`config.mk`:
```
export PLATFORM = ihp-sg13g2
export DESIGN_NAME = var_bw_mul_sched_flat
export DESIGN_NICKNAME = d
export VERILOG_FILES = /design/src/rtl/var_bw_mul_pkg.sv /design/src/rtl/var_bw_mul_sched_if.sv /design/src/rtl/var_bw_mul_rsp_slot.sv /design/src/rtl/var_bw_mul_sched.sv /design/src/flat_wrapper.sv
export SDC_FILE = /design/constraint.sdc
export NUM_CORES = 1
export LEC_CHECK = 0
export BUFFER_PORTS_ARGS = -buffer_cell sg13g2_buf_2
export CAP_MARGIN = 20
export CORE_ASPECT_RATIO = 0.8
export CORE_MARGIN = 24
export CORE_UTILIZATION = 50
export DETAILED_ROUTE_END_ITERATION = 10
export PLACE_DENSITY = 0.86
export SLEW_MARGIN = 20
export SYNTH_ARGS = -nofsm -noshare
export SYNTH_HDL_FRONTEND = slang
export SYNTH_SLANG_ARGS = --single-unit
```
`constraint.sdc`:
```
create_clock -name clk -period 3.3 [get_ports clk]
set_input_delay 0.66 -clock clk [delete_from_list [all_inputs] [get_ports clk]]
set_output_delay 0.66 -clock clk [all_outputs]
set_load 0.05 [all_outputs]
```
`src/rtl/var_bw_mul_pkg.sv`:
```
// Shared types and helpers for the variable bit-width multiplier scheduler.
//   LANE_W / OP_W / P_W : narrow lane, operand and product widths
//   sched_state_e       : scheduler FSM states
//   mul_req_t           : one requester's operation (wide flag + operands)
//   lane_place()        : put a narrow operand byte into a port's multiplier lane
//   pack_lanes()        : combine two narrow operands into one parallel-mode operand
package var_bw_mul_pkg;

    localparam int unsigned LANE_W = 8;
    localparam int unsigned OP_W   = 16;
    localparam int unsigned P_W    = 32;

    typedef enum logic [0:0] {
        IDLE      = 1'b0,
        PAIR_WAIT = 1'b1
    } sched_state_e;

    typedef struct packed {
        logic            wide;
        logic [OP_W-1:0] a;
        logic [OP_W-1:0] b;
    } mul_req_t;

    // Port 0 owns the low lane, port 1 the high lane; the unused lane is zeroed.
    function automatic logic [OP_W-1:0] lane_place(input logic port, input logic [OP_W-1:0] v);
        logic [OP_W-1:0] r;
        if (port) r = {v[LANE_W-1:0], {LANE_W{1'b0}}};
        else      r = {{LANE_W{1'b0}}, v[LANE_W-1:0]};
        return r;
    endfunction

    function automatic logic [OP_W-1:0] pack_lanes(input logic [OP_W-1:0] lo,
                                                   input logic [OP_W-1:0] hi);
        return {hi[LANE_W-1:0], lo[LANE_W-1:0]};
    endfunction

endpackage

```
`src/rtl/var_bw_mul_sched_if.sv`:
```
// Bus bundle of the multiplier scheduler: two request/response ports plus the
// shared multiplier operand/result path.
//   slave  : scheduler view (takes requests, drives responses and multiplier)
//   master : environment view (requesters, response sinks, multiplier)
interface var_bw_mul_sched_if;
    import var_bw_mul_pkg::*;

    logic            req0_valid;
    logic            req0_ready;
    logic            req0_wide;
    logic [OP_W-1:0] req0_a;
    logic [OP_W-1:0] req0_b;
    logic            req1_valid;
    logic            req1_ready;
    logic            req1_wide;
    logic [OP_W-1:0] req1_a;
    logic [OP_W-1:0] req1_b;

    logic            rsp0_valid;
    logic            rsp0_ready;
    logic [P_W-1:0]  rsp0_p;
    logic            rsp1_valid;
    logic            rsp1_ready;
    logic [P_W-1:0]  rsp1_p;

    logic            mul_para_mode;
    logic [OP_W-1:0] mul_a;
    logic [OP_W-1:0] mul_b;
    logic [P_W-1:0]  mul_p;

    modport slave (
        input  req0_valid, req0_wide, req0_a, req0_b,
        input  req1_valid, req1_wide, req1_a, req1_b,
        output req0_ready, req1_ready,
        output rsp0_valid, rsp0_p, rsp1_valid, rsp1_p,
        input  rsp0_ready, rsp1_ready,
        output mul_para_mode, mul_a, mul_b,
        input  mul_p
    );

    modport master (
        output req0_valid, req0_wide, req0_a, req0_b,
        output req1_valid, req1_wide, req1_a, req1_b,
        input  req0_ready, req1_ready,
        input  rsp0_valid, rsp0_p, rsp1_valid, rsp1_p,
        output rsp0_ready, rsp1_ready,
        input  mul_para_mode, mul_a, mul_b,
        output mul_p
    );

endinterface

```
`src/rtl/var_bw_mul_rsp_slot.sv`:
```
// Per-port result slot: holds one product with a valid/ready handshake and
// tracks whether the port has an operation outstanding.
//   clk, rst     : clock, synchronous active-high reset
//   i_accept     : request of this port accepted this cycle
//   i_capture    : multiplier result for this port available this cycle
//   i_cap_p      : product to capture
//   i_rsp_ready  : consumer takes the result
//   o_rsp_valid  : result valid
//   o_rsp_p      : result value, held while valid and not taken
//   o_busy       : an operation is outstanding (accepted, result not yet popped)
module var_bw_mul_rsp_slot
    import var_bw_mul_pkg::*;
(
    input  logic           clk,
    input  logic           rst,
    input  logic           i_accept,
    input  logic           i_capture,
    input  logic [P_W-1:0] i_cap_p,
    input  logic           i_rsp_ready,
    output logic           o_rsp_valid,
    output logic [P_W-1:0] o_rsp_p,
    output logic           o_busy
);

    logic           r_valid;
    logic           r_busy;
    logic [P_W-1:0] r_p;
    logic           w_pop;

    assign w_pop = r_valid & i_rsp_ready;

    // Accept only happens when not busy, and capture only when the slot is
    // empty, so neither collides with a pop.
    always_ff @(posedge clk) begin
        if (rst) begin
            r_valid <= 1'b0;
            r_busy  <= 1'b0;
            r_p     <= '0;
        end else begin
            if (i_accept)   r_busy <= 1'b1;
            else if (w_pop) r_busy <= 1'b0;

            if (i_capture) begin
                r_valid <= 1'b1;
                r_p     <= i_cap_p;
            end else if (w_pop) begin
                r_valid <= 1'b0;
            end
        end
    end

    assign o_rsp_valid = r_valid;
    assign o_rsp_p     = r_p;
    assign o_busy      = r_busy;

endmodule

```
`src/rtl/var_bw_mul_sched.sv`:
```
// Two-port scheduler sharing one variable bit-width multiplier (one 16x16 or
// two 8x8 products). Concurrent narrow requests are packed into one
// parallel-mode op; a lone narrow request waits up to WAIT_CYCLES for a partner.
//   clk, rst : clock, synchronous active-high reset
//   bus      : request/response ports and multiplier operand/result path
// Parameters:
//   WAIT_CYCLES : max cycles a lone narrow request waits for a partner (0 = never)
module var_bw_mul_sched
    import var_bw_mul_pkg::*;
#(
    parameter int unsigned WAIT_CYCLES = 4
) (
    input logic               clk,
    input logic               rst,
    var_bw_mul_sched_if.slave bus
);

    localparam int unsigned CNT_W = (WAIT_CYCLES > 0) ? $clog2(WAIT_CYCLES + 1) : 1;
    localparam logic [CNT_W-1:0] CNT_LAST =
        (WAIT_CYCLES > 0) ? CNT_W'(WAIT_CYCLES - 1) : '0;

    localparam logic [0:0] ST_IDLE      = IDLE;
    localparam logic [0:0] ST_PAIR_WAIT = PAIR_WAIT;

    mul_req_t        w_req [2];
    logic [1:0]      w_elig;
    logic [1:0]      w_busy;
    logic [1:0]      w_acc;
    logic            w_c;
    logic            w_o;

    logic [0:0]      r_state, w_state_d;
    logic [CNT_W-1:0] r_cnt, w_cnt_d;
    logic            r_wait_port, w_wait_port_d;
    logic            r_rr, w_rr_d;

    logic [OP_W-1:0] w_iss_a, w_iss_b;
    logic            w_iss_para, w_iss_wide;
    logic [OP_W-1:0] r_mul_a, r_mul_b;
    logic            r_para;
    logic            r_iss_valid;
    logic [1:0]      r_iss_mask;
    logic            r_iss_wide;

    logic [P_W-1:0]  w_cap_p0, w_cap_p1;

    assign w_req[0] = '{wide: bus.req0_wide, a: bus.req0_a, b: bus.req0_b};
    assign w_req[1] = '{wide: bus.req1_wide, a: bus.req1_a, b: bus.req1_b};
    assign w_elig   = {bus.req1_valid & ~w_busy[1], bus.req0_valid & ~w_busy[0]};

    always_comb begin
        w_state_d     = r_state;
        w_cnt_d       = r_cnt;
        w_wait_port_d = r_wait_port;
        w_rr_d        = r_rr;
        w_acc         = 2'b00;
        w_iss_a       = '0;
        w_iss_b       = '0;
        w_iss_para    = 1'b0;
        w_iss_wide    = 1'b0;
        w_c           = 1'b0;
        w_o           = 1'b1;

        // Nothing is accepted while reset is asserted, so ready never lies.
        if (!rst) begin
            case (r_state)
                ST_IDLE: begin
                    if (&w_elig && !w_req[0].wide && !w_req[1].wide) begin
                        w_acc      = 2'b11;
                        w_iss_a    = pack_lanes(w_req[0].a, w_req[1].a);
                        w_iss_b    = pack_lanes(w_req[0].b, w_req[1].b);
                        w_iss_para = 1'b1;
                    end else if (|w_elig) begin
                        if (r_rr) w_c = w_elig[1] ? 1'b1 : 1'b0;
                        else      w_c = w_elig[0] ? 1'b0 : 1'b1;
                        w_o = ~w_c;
                        if (w_req[w_c].wide) begin
                            w_acc[w_c] = 1'b1;
                            w_iss_a    = w_req[w_c].a;
                            w_iss_b    = w_req[w_c].b;
                            w_iss_wide = 1'b1;
                            w_rr_d     = w_o;
                        end else if (w_elig[w_o] || WAIT_CYCLES == 0) begin
                            // An eligible other port here must be wide, or we'd have packed.
                            w_acc[w_c] = 1'b1;
                            w_iss_a    = lane_place(w_c, w_req[w_c].a);
                            w_iss_b    = lane_place(w_c, w_req[w_c].b);
                            w_iss_para = 1'b1;
                            w_rr_d     = w_o;
                        end else begin
                            w_state_d     = ST_PAIR_WAIT;
                            w_wait_port_d = w_c;
                            w_cnt_d       = '0;
                        end
                    end
                end
                ST_PAIR_WAIT: begin
                    w_c = r_wait_port;
                    w_o = ~w_c;
                    if (!w_elig[w_c]) begin
                        // Waiter withdrew; nothing to issue.
                        w_state_d = ST_IDLE;
                    end else if (w_elig[w_o] && !w_req[w_o].wide) begin
                        w_acc      = 2'b11;
                        w_iss_a    = pack_lanes(w_req[0].a, w_req[1].a);
                        w_iss_b    = pack_lanes(w_req[0].b, w_req[1].b);
                        w_iss_para = 1'b1;
                        w_state_d  = ST_IDLE;
                    end else if (w_elig[w_o] || r_cnt == CNT_LAST) begin
                        w_acc[w_c] = 1'b1;
                        w_iss_a    = lane_place(w_c, w_req[w_c].a);
                        w_iss_b    = lane_place(w_c, w_req[w_c].b);
                        w_iss_para = 1'b1;
                        w_rr_d     = w_o;
                        w_state_d  = ST_IDLE;
                    end else begin
                        w_cnt_d = r_cnt + CNT_W'(1);
                    end
                end
                default: w_state_d = ST_IDLE;
            endcase
        end
    end

    always_ff @(posedge clk) begin
        if (rst) begin
            r_state     <= ST_IDLE;
            r_cnt       <= '0;
            r_wait_port <= 1'b0;
            r_rr        <= 1'b0;
            r_mul_a     <= '0;
            r_mul_b     <= '0;
            r_para      <= 1'b0;
            r_iss_valid <= 1'b0;
            r_iss_mask  <= 2'b00;
            r_iss_wide  <= 1'b0;
        end else begin
            r_state     <= w_state_d;
            r_cnt       <= w_cnt_d;
            r_wait_port <= w_wait_port_d;
            r_rr        <= w_rr_d;
            if (|w_acc) begin
                r_mul_a <= w_iss_a;
                r_mul_b <= w_iss_b;
                r_para  <= w_iss_para;
            end
            r_iss_valid <= |w_acc;
            r_iss_mask  <= w_acc;
            r_iss_wide  <= w_iss_wide;
        end
    end

    assign bus.req0_ready    = w_acc[0];
    assign bus.req1_ready    = w_acc[1];
    assign bus.mul_a         = r_mul_a;
    assign bus.mul_b         = r_mul_b;
    assign bus.mul_para_mode = r_para;

    assign w_cap_p0 = r_iss_wide ? bus.mul_p : {16'h0, bus.mul_p[15:0]};
    assign w_cap_p1 = r_iss_wide ? bus.mul_p : {16'h0, bus.mul_p[31:16]};

    var_bw_mul_rsp_slot u_slot0 (
        .clk         (clk),
        .rst         (rst),
        .i_accept    (w_acc[0]),
        .i_capture   (r_iss_valid & r_iss_mask[0]),
        .i_cap_p     (w_cap_p0),
        .i_rsp_ready (bus.rsp0_ready),
        .o_rsp_valid (bus.rsp0_valid),
        .o_rsp_p     (bus.rsp0_p),
        .o_busy      (w_busy[0])
    );

    var_bw_mul_rsp_slot u_slot1 (
        .clk         (clk),
        .rst         (rst),
        .i_accept    (w_acc[1]),
        .i_capture   (r_iss_valid & r_iss_mask[1]),
        .i_cap_p     (w_cap_p1),
        .i_rsp_ready (bus.rsp1_ready),
        .o_rsp_valid (bus.rsp1_valid),
        .o_rsp_p     (bus.rsp1_p),
        .o_busy      (w_busy[1])
    );

endmodule

```
`src/flat_wrapper.sv`:
```
// flat-port wrapper written by rule: the top's interface ports become plain ports
module var_bw_mul_sched_flat import var_bw_mul_pkg::*;
#(
    parameter int unsigned WAIT_CYCLES = 4
)
  (clk, rst, bus_req0_valid, bus_req0_wide, bus_req0_a, bus_req0_b, bus_req1_valid, bus_req1_wide, bus_req1_a, bus_req1_b, bus_req0_ready, bus_req1_ready, bus_rsp0_valid, bus_rsp0_p, bus_rsp1_valid, bus_rsp1_p, bus_rsp0_ready, bus_rsp1_ready, bus_mul_para_mode, bus_mul_a, bus_mul_b, bus_mul_p);
  var_bw_mul_sched_if bus_i ();
  input logic clk;
  input logic rst;
  input wire logic [$bits(bus_i.req0_valid)-1:0] bus_req0_valid;
  input wire logic [$bits(bus_i.req0_wide)-1:0] bus_req0_wide;
  input wire logic [$bits(bus_i.req0_a)-1:0] bus_req0_a;
  input wire logic [$bits(bus_i.req0_b)-1:0] bus_req0_b;
  input wire logic [$bits(bus_i.req1_valid)-1:0] bus_req1_valid;
  input wire logic [$bits(bus_i.req1_wide)-1:0] bus_req1_wide;
  input wire logic [$bits(bus_i.req1_a)-1:0] bus_req1_a;
  input wire logic [$bits(bus_i.req1_b)-1:0] bus_req1_b;
  output wire logic [$bits(bus_i.req0_ready)-1:0] bus_req0_ready;
  output wire logic [$bits(bus_i.req1_ready)-1:0] bus_req1_ready;
  output wire logic [$bits(bus_i.rsp0_valid)-1:0] bus_rsp0_valid;
  output wire logic [$bits(bus_i.rsp0_p)-1:0] bus_rsp0_p;
  output wire logic [$bits(bus_i.rsp1_valid)-1:0] bus_rsp1_valid;
  output wire logic [$bits(bus_i.rsp1_p)-1:0] bus_rsp1_p;
  input wire logic [$bits(bus_i.rsp0_ready)-1:0] bus_rsp0_ready;
  input wire logic [$bits(bus_i.rsp1_ready)-1:0] bus_rsp1_ready;
  output wire logic [$bits(bus_i.mul_para_mode)-1:0] bus_mul_para_mode;
  output wire logic [$bits(bus_i.mul_a)-1:0] bus_mul_a;
  output wire logic [$bits(bus_i.mul_b)-1:0] bus_mul_b;
  input wire logic [$bits(bus_i.mul_p)-1:0] bus_mul_p;
  assign bus_i.req0_valid = bus_req0_valid;
  assign bus_i.req0_wide = bus_req0_wide;
  assign bus_i.req0_a = bus_req0_a;
  assign bus_i.req0_b = bus_req0_b;
  assign bus_i.req1_valid = bus_req1_valid;
  assign bus_i.req1_wide = bus_req1_wide;
  assign bus_i.req1_a = bus_req1_a;
  assign bus_i.req1_b = bus_req1_b;
  assign bus_req0_ready = bus_i.req0_ready;
  assign bus_req1_ready = bus_i.req1_ready;
  assign bus_rsp0_valid = bus_i.rsp0_valid;
  assign bus_rsp0_p = bus_i.rsp0_p;
  assign bus_rsp1_valid = bus_i.rsp1_valid;
  assign bus_rsp1_p = bus_i.rsp1_p;
  assign bus_i.rsp0_ready = bus_rsp0_ready;
  assign bus_i.rsp1_ready = bus_rsp1_ready;
  assign bus_mul_para_mode = bus_i.mul_para_mode;
  assign bus_mul_a = bus_i.mul_a;
  assign bus_mul_b = bus_i.mul_b;
  assign bus_i.mul_p = bus_mul_p;
  var_bw_mul_sched #(.WAIT_CYCLES(WAIT_CYCLES)) u_core (.clk(clk), .rst(rst), .bus(bus_i));
endmodule
```
-- After elaboration in Yosys (flattened, before gate mapping)
Index checks and enable logic that the tools add are counted.
- bitwise operators: 18
- add/subtract/negate cells: 1
- equality and inequality tests: 10
- reductions and logical operators: 20
- order comparisons: 9
- mux-type cells: 96
- operators with widths (operator ; count):
    16-bit 2-to-1 mux ; 18
    33-bit 2-to-1 mux ; 6
    24-bit 2-to-1 mux ; 3
    32-bit 2-to-1 mux ; 2
    16-bit case mux with 2 select lines ; 2
    1-bit 2-to-1 mux ; 43
    3-bit 2-to-1 mux ; 7
    2-bit 2-to-1 mux ; 8
    2-bit != test, second input constant ; 7
    1-bit NOT ; 9
    1-bit by 2-bit less-than comparator with 1-bit output, second input constant ; 4
    2-bit nonzero test ; 4
    7-bit AND reduction ; 1
    1-bit bitwise AND ; 6
    2-bit >= comparator, second input constant ; 3
    1-bit NOT with 2-bit output ; 3
    1-bit case mux with 2 select lines ; 3
    3-bit case mux with 2 select lines ; 1
    6-bit AND reduction ; 1
    1-bit logical AND ; 5
    5-bit AND reduction ; 1
    2-bit case mux with 2 select lines ; 1
    2-bit OR reduction ; 2
    4-bit OR reduction ; 1
    other kinds (9) ; 13
- input port bits: 104
- word-level logic and storage cells: 170
- bits in registers: 111

-- Logic depth before layout (Yosys ltp)
- word-level depth: 19
- gate-level depth with buffers: 9

-- By module
A second synthesis with hierarchy kept.
- cells, all modules: 630
- area, all modules: 11093.2 um^2
- modules (own cells, without submodules) (module ; cells an instance ; area each (um^2) ; seq. area each (um^2) ; instances):
    var_bw_mul_rsp_slot ; 149 ; 2924.8 ; 1665.6 ; 2
    var_bw_mul_sched ; 332 ; 5243.6 ; 2106.5 ; 1

-- Worst setup path after synthesis
No wires, ideal clock.
- path kind: input to output
- start: input port bus_req1_valid
- end: output port bus_req0_ready
- slack: 1.036 ns
- data required time: 2.640 ns
- arrival time: 1.604 ns
- cell stages on the path: 8
- cells stage by stage: nor2b_2 -> buf_8 -> nand3_1 -> a221oi_1 -> or2_1 -> buf_8 -> buf_16 -> and2_1
- cells in the longest elaborated chain, start to end: 17
- ends and longest elaborated chain (element ; line ; RTL):
    from (decl) ; flat_wrapper.sv:14 ; input wire logic [$bits(bus_i.req1_valid)-1:0] bus_req1_valid;
    1-bit bitwise AND (*) ; var_bw_mul_sched.sv:49 ; assign w_elig = {bus.req1_valid & ~w_busy[1], bus.req0_valid & ~w_busy[0]};
    1-bit 2-to-1 mux (2 in a row) ; var_bw_mul_sched.sv:74 ; if (r_rr) w_c = w_elig[1] ? 1'b1 : 1'b0;
    1-bit 2-to-1 mux ; var_bw_mul_sched.sv:73 ; end else if (|w_elig) begin
    1-bit 2-to-1 mux ; var_bw_mul_sched.sv:68 ; if (&w_elig && !w_req[0].wide && !w_req[1].wide) begin
    1-bit 2-to-1 mux ; var_bw_mul_sched.sv:66 ; case (r_state)
    1-bit 2-to-1 mux ; var_bw_mul_sched.sv:65 ; if (!rst) begin
    1-bit by 2-bit less-than comparator with 1-bit output (not written as such) / 1-bit >= comparator (equally long branches) ; var_bw_mul_sched.sv:78, var_bw_mul_sched.sv:85 ;
    1-bit logical AND (not written as such) ; var_bw_mul_sched.sv:78, var_bw_mul_sched.sv:85 ;
    1-bit 2-to-1 mux (not written as such) ; var_bw_mul_sched.sv:78, var_bw_mul_sched.sv:85 ;
    1-bit demux with 1-bit select ; var_bw_mul_sched.sv:78, var_bw_mul_sched.sv:85 ;
    2-bit 2-to-1 mux ; var_bw_mul_sched.sv:83 ; end else if (w_elig[w_o] || WAIT_CYCLES == 0) begin
    2-bit 2-to-1 mux ; var_bw_mul_sched.sv:77 ; if (w_req[w_c].wide) begin
    2-bit 2-to-1 mux ; var_bw_mul_sched.sv:73 ;
    2-bit 2-to-1 mux ; var_bw_mul_sched.sv:68 ;
    2-bit case mux with 2 select lines (*) ; var_bw_mul_sched.sv:66 ;
    2-bit 2-to-1 mux (*) ; var_bw_mul_sched.sv:65 ;
    to (decl) ; flat_wrapper.sv:18 ; output wire logic [$bits(bus_i.req0_ready)-1:0] bus_req0_ready;
Mark *: on every way between the ends. The rest lies on a longest branch, timed or not. The select of a mux whose other input is x is not followed.

-- Final worst setup path
- start: input port bus_req0_valid
- end: output port bus_req0_ready
- cells in the longest elaborated chain, start to end: 17
- ends and longest elaborated chain (element ; line ; RTL):
    from (decl) ; flat_wrapper.sv:10 ; input wire logic [$bits(bus_i.req0_valid)-1:0] bus_req0_valid;
    1-bit bitwise AND (*) ; var_bw_mul_sched.sv:49 ;
    1-bit 2-to-1 mux ; var_bw_mul_sched.sv:75 ; else w_c = w_elig[0] ? 1'b0 : 1'b1;
    1-bit 2-to-1 mux ; var_bw_mul_sched.sv:74 ;
    1-bit 2-to-1 mux ; var_bw_mul_sched.sv:73 ;
    1-bit 2-to-1 mux ; var_bw_mul_sched.sv:68 ;
    1-bit 2-to-1 mux ; var_bw_mul_sched.sv:66 ;
    1-bit 2-to-1 mux ; var_bw_mul_sched.sv:65 ;
    1-bit by 2-bit less-than comparator with 1-bit output (not written as such) / 1-bit >= comparator (equally long branches) ; var_bw_mul_sched.sv:78, var_bw_mul_sched.sv:85 ;
    1-bit logical AND (not written as such) ; var_bw_mul_sched.sv:78, var_bw_mul_sched.sv:85 ;
    1-bit 2-to-1 mux (not written as such) ; var_bw_mul_sched.sv:78, var_bw_mul_sched.sv:85 ;
    1-bit demux with 1-bit select ; var_bw_mul_sched.sv:78, var_bw_mul_sched.sv:85 ;
    2-bit 2-to-1 mux ; var_bw_mul_sched.sv:83 ;
    2-bit 2-to-1 mux ; var_bw_mul_sched.sv:77 ;
    2-bit 2-to-1 mux ; var_bw_mul_sched.sv:73 ;
    2-bit 2-to-1 mux ; var_bw_mul_sched.sv:68 ;
    2-bit case mux with 2 select lines (*) ; var_bw_mul_sched.sv:66 ;
    2-bit 2-to-1 mux (*) ; var_bw_mul_sched.sv:65 ;
Marks and branches as above.

==> results.yml <==
run_status:
  outcome: "finished with violations"
  violations: "fanout limit"
timing:
  hold_viol_final: 0
  worst_pin_slew_ns: 0.266
  drv_slew: 0
  timing.final.crit_share: 0.738
  setup_viol: 0
  drv_fanout: 1
  rsz0062_at_grt: "false"
  clock_skew_ns: 0.00670
  maxSlewHeadroom: 0.894
  max_freq_mhz: 410
  fin_crit_ns: 2.44
  fin_tns_setup_ns: 0
setup_path:
  arrival_ns: 1.78
  endpoint_kind: "primary output"
  cp_max_fo: 6
  required_ns: 2.64
  crit_type: "input pin to primary output"
  crit_path_start: "bus_req0_valid"
  r2r-start: "u_core.r_wait_port$_SDFFE_PP0P_"
  worst_setup_path_start_kind: "input pin"
clock_network:
  cts_hold_buf: 0
  cts-root-buf: "buf_8"
  clockBufferDepth: 2
  clk_latency_ns: 0.29
  postCtsSetupBuffers: 0
  cts_tree: "done"
  clk_pin_slew_ns: 0.03
  numClockSinks: 111
  htreeDepth: 4
  cts_buffers: 17
  cts_resized: 0
detailed_routing:
  vias: 5241
  ant_nets: 0
  vias_per_cell: 5.59
  finalWirelength_mm: 26.0
  post_drt_wl_per_cell_um: 27.7
  first_pass_iters: 5
  drtIter0Drc: 276
  drc: 0
floorplan:
  initial_core_util: 0.517
  io_pins: 205
  die_area_mm2: 0.0368
  fp-row-count: 33
  fp.dieW_um: 209
  taps: 0
  die_h_um: 177
  core_area_mm2: 0.0200
placement:
  gp_congestion: 0.521
  dp_hpwl_mm: 21.9
  port_buffers: 204
  placed_cell_area_mm2: 0.0126
finish:
  final_cell_mix: "204 x buf_2, 111 x dfrbpq_1, 111 x tiehi"
  layout_commonest_cell: "buf_2"
  post-route-cell-area_mm2: 0.0134
  drive_gt1_frac: 0.244
  syn2layout_area_growth_pct: 29.8
  diodes: 0
  design.final.nets: 1043
synth:
  synth_cells: 597
  yosysTopAreaCell: "dfrbpq_1"
  netlist_area_mm2: 0.0103
  synth_ff_type: "dfrbpq_1"
  ys_warn_count: 1
  synth-seq-cells: 111
  avgSynthCellArea_um2: 17.3
  synth_cell_types: 31
  seq_area_frac_synth: 0.526
  yosys-top-cells-area: "dfrbpq_1 53%, a21oi_1 7.8%, mux2_1 5.3%, nand2_1 5.2%, nor2_1 3.7%"
  yosys.area.top_type_share: 0.526
global_route:
  grt_pass1_vias: 5465
  grt.overflow.total: 0
  grt_max_degree: 17
  grt_pass1_wl_mm: 39.0
  grt_antenna_before_repair: 0
  track_usage: 0.0930
power_and_ir_drop:
  power.internal_mw: 2.87
  switchingPower_mw: 0.778
  p_leak_nw: 494
  power_frac_comb: 0.155
  p_per_area_mw_per_mm2: 272
  pwr-share-seq: 0.544
  ir_worst_vdd_v: 0.00555
  swShare: 0.213
  p_clk_frac: 0.301
worst_hold_path:
  hold_path_class: "register to register"
  holdCritStartpoint: "u_core.r_cnt[2]$_SDFFE_PP0P_"
job:
  cap_violations: 0
==> final cells by class <==
type | count | area, um^2
tie cells | 111 | 806
flip-flops and latches | 111 | 5440
repair buffers | 269 | 2320
multi-input cells | 423 | 4040
inverters | 6 | 38.1
fillers | 995 | 6600
clock inverters | 1 | 5.44
clock buffers | 17 | 749
==> synthesized netlist by cell type, types with 4 or more instances <==
library cell / count
nand3_1: 33
buf_1: 30
nand2b_1: 6
dfrbpq_1: 111
o21ai_1: 38
nor2b_1: 5
a221oi_1: 7
inv_1: 5
nor3_1: 25
buf_8: 10
a21oi_1: 89
buf_4: 4
mux2_1: 30
buf_2: 7
nor2_1: 52
nand2_1: 74
buf_16: 5
and2_1: 15
a22oi_1: 31
==> state kept, by name, indices dropped and copies added (netlist names), 2 cells and up <==
name                    flops
u_core.u_slot0.o_rsp_p     32
u_core.u_slot1.o_rsp_p     32
u_core.bus.mul_b           16
u_core.r_cnt                3
u_core.r_iss_mask           2
u_core.bus.mul_a           16
==> per-layer routing <==
metal   share of wire  vias to the layer above  track usage  wire, um
Metal1              -                     2734            -         -
Metal2           0.55                     2343        0.245     14400
Metal3           0.40                      164        0.136     10500
Metal4          0.043                        0      0.00227      1110
Metal5              0                        -            0         0
==> logic make-up (layout without fill, tap and decap cells) <==
kind of cell           count (synthesis)  in the layout  share of synthesized area
AOI/OAI and AO/OA                    167            167                      0.157
buffers and inverters                 62            293                     0.0813
DFF                                  111            111                      0.526
muxes                                 30             30                     0.0527
other                                  1            111                   0.000703
and+or+nand+nor                      226            226                      0.182
==> critical path, cell delays in order <==
cell      delay [ns]
buf_2           0.07
nor2b_2         0.16
nand3_1         0.10
a221oi_1        0.27
or2_1           0.23
and2_1          0.13
buf_2           0.15
==> worst paths after layout <==
path,to,slack (ns),cells after the start
setup / recovery,bus_req0_ready,0.86,7
hold / removal,u_core.r_cnt[2]$_SDFFE_PP0P_,0.29,2
setup reg to reg,u_core.bus.mul_a[0]$_SDFFE_PP0P_,1.43,9
hold reg to reg,u_core.r_cnt[2]$_SDFFE_PP0P_,0.29,2
==> power by group through the flow <==
| stage | sequential (mW) | clock [mW] | combinational, mW |
|---|---|---|---|
| after global routing | 1.99 | 1.16 | 0.614 |
| after global placement | 2.00 | 0 | 0.552 |
| final | 1.98 | 1.10 | 0.566 |
| after CTS | 1.98 | 1.11 | 0.564 |
| after floorplan | 2.12 | 0 | 0.324 |
| after detailed placement | 2.00 | 0 | 0.562 |
==> stage by stage <==
stage | hold WS, ns | worst slack [ns] | cells | utilization | total power, mW
2_1_floorplan | 0.262 | 1.04 | 707 | - | 2.45
3_3_place_gp | 0.279 | 0.945 | 920 | 0.632 | 2.55
3_5_place_dp | 0.286 | 0.899 | 920 | 0.632 | 2.56
4_1_cts | 0.293 | 0.894 | 938 | 0.670 | 3.66
5_1_grt | 0.312 | 0.793 | 938 | 0.670 | 3.76
6_report | 0.293 | 0.863 | 938 | 0.670 | 3.64
Power figures use the tool's default switching activity.
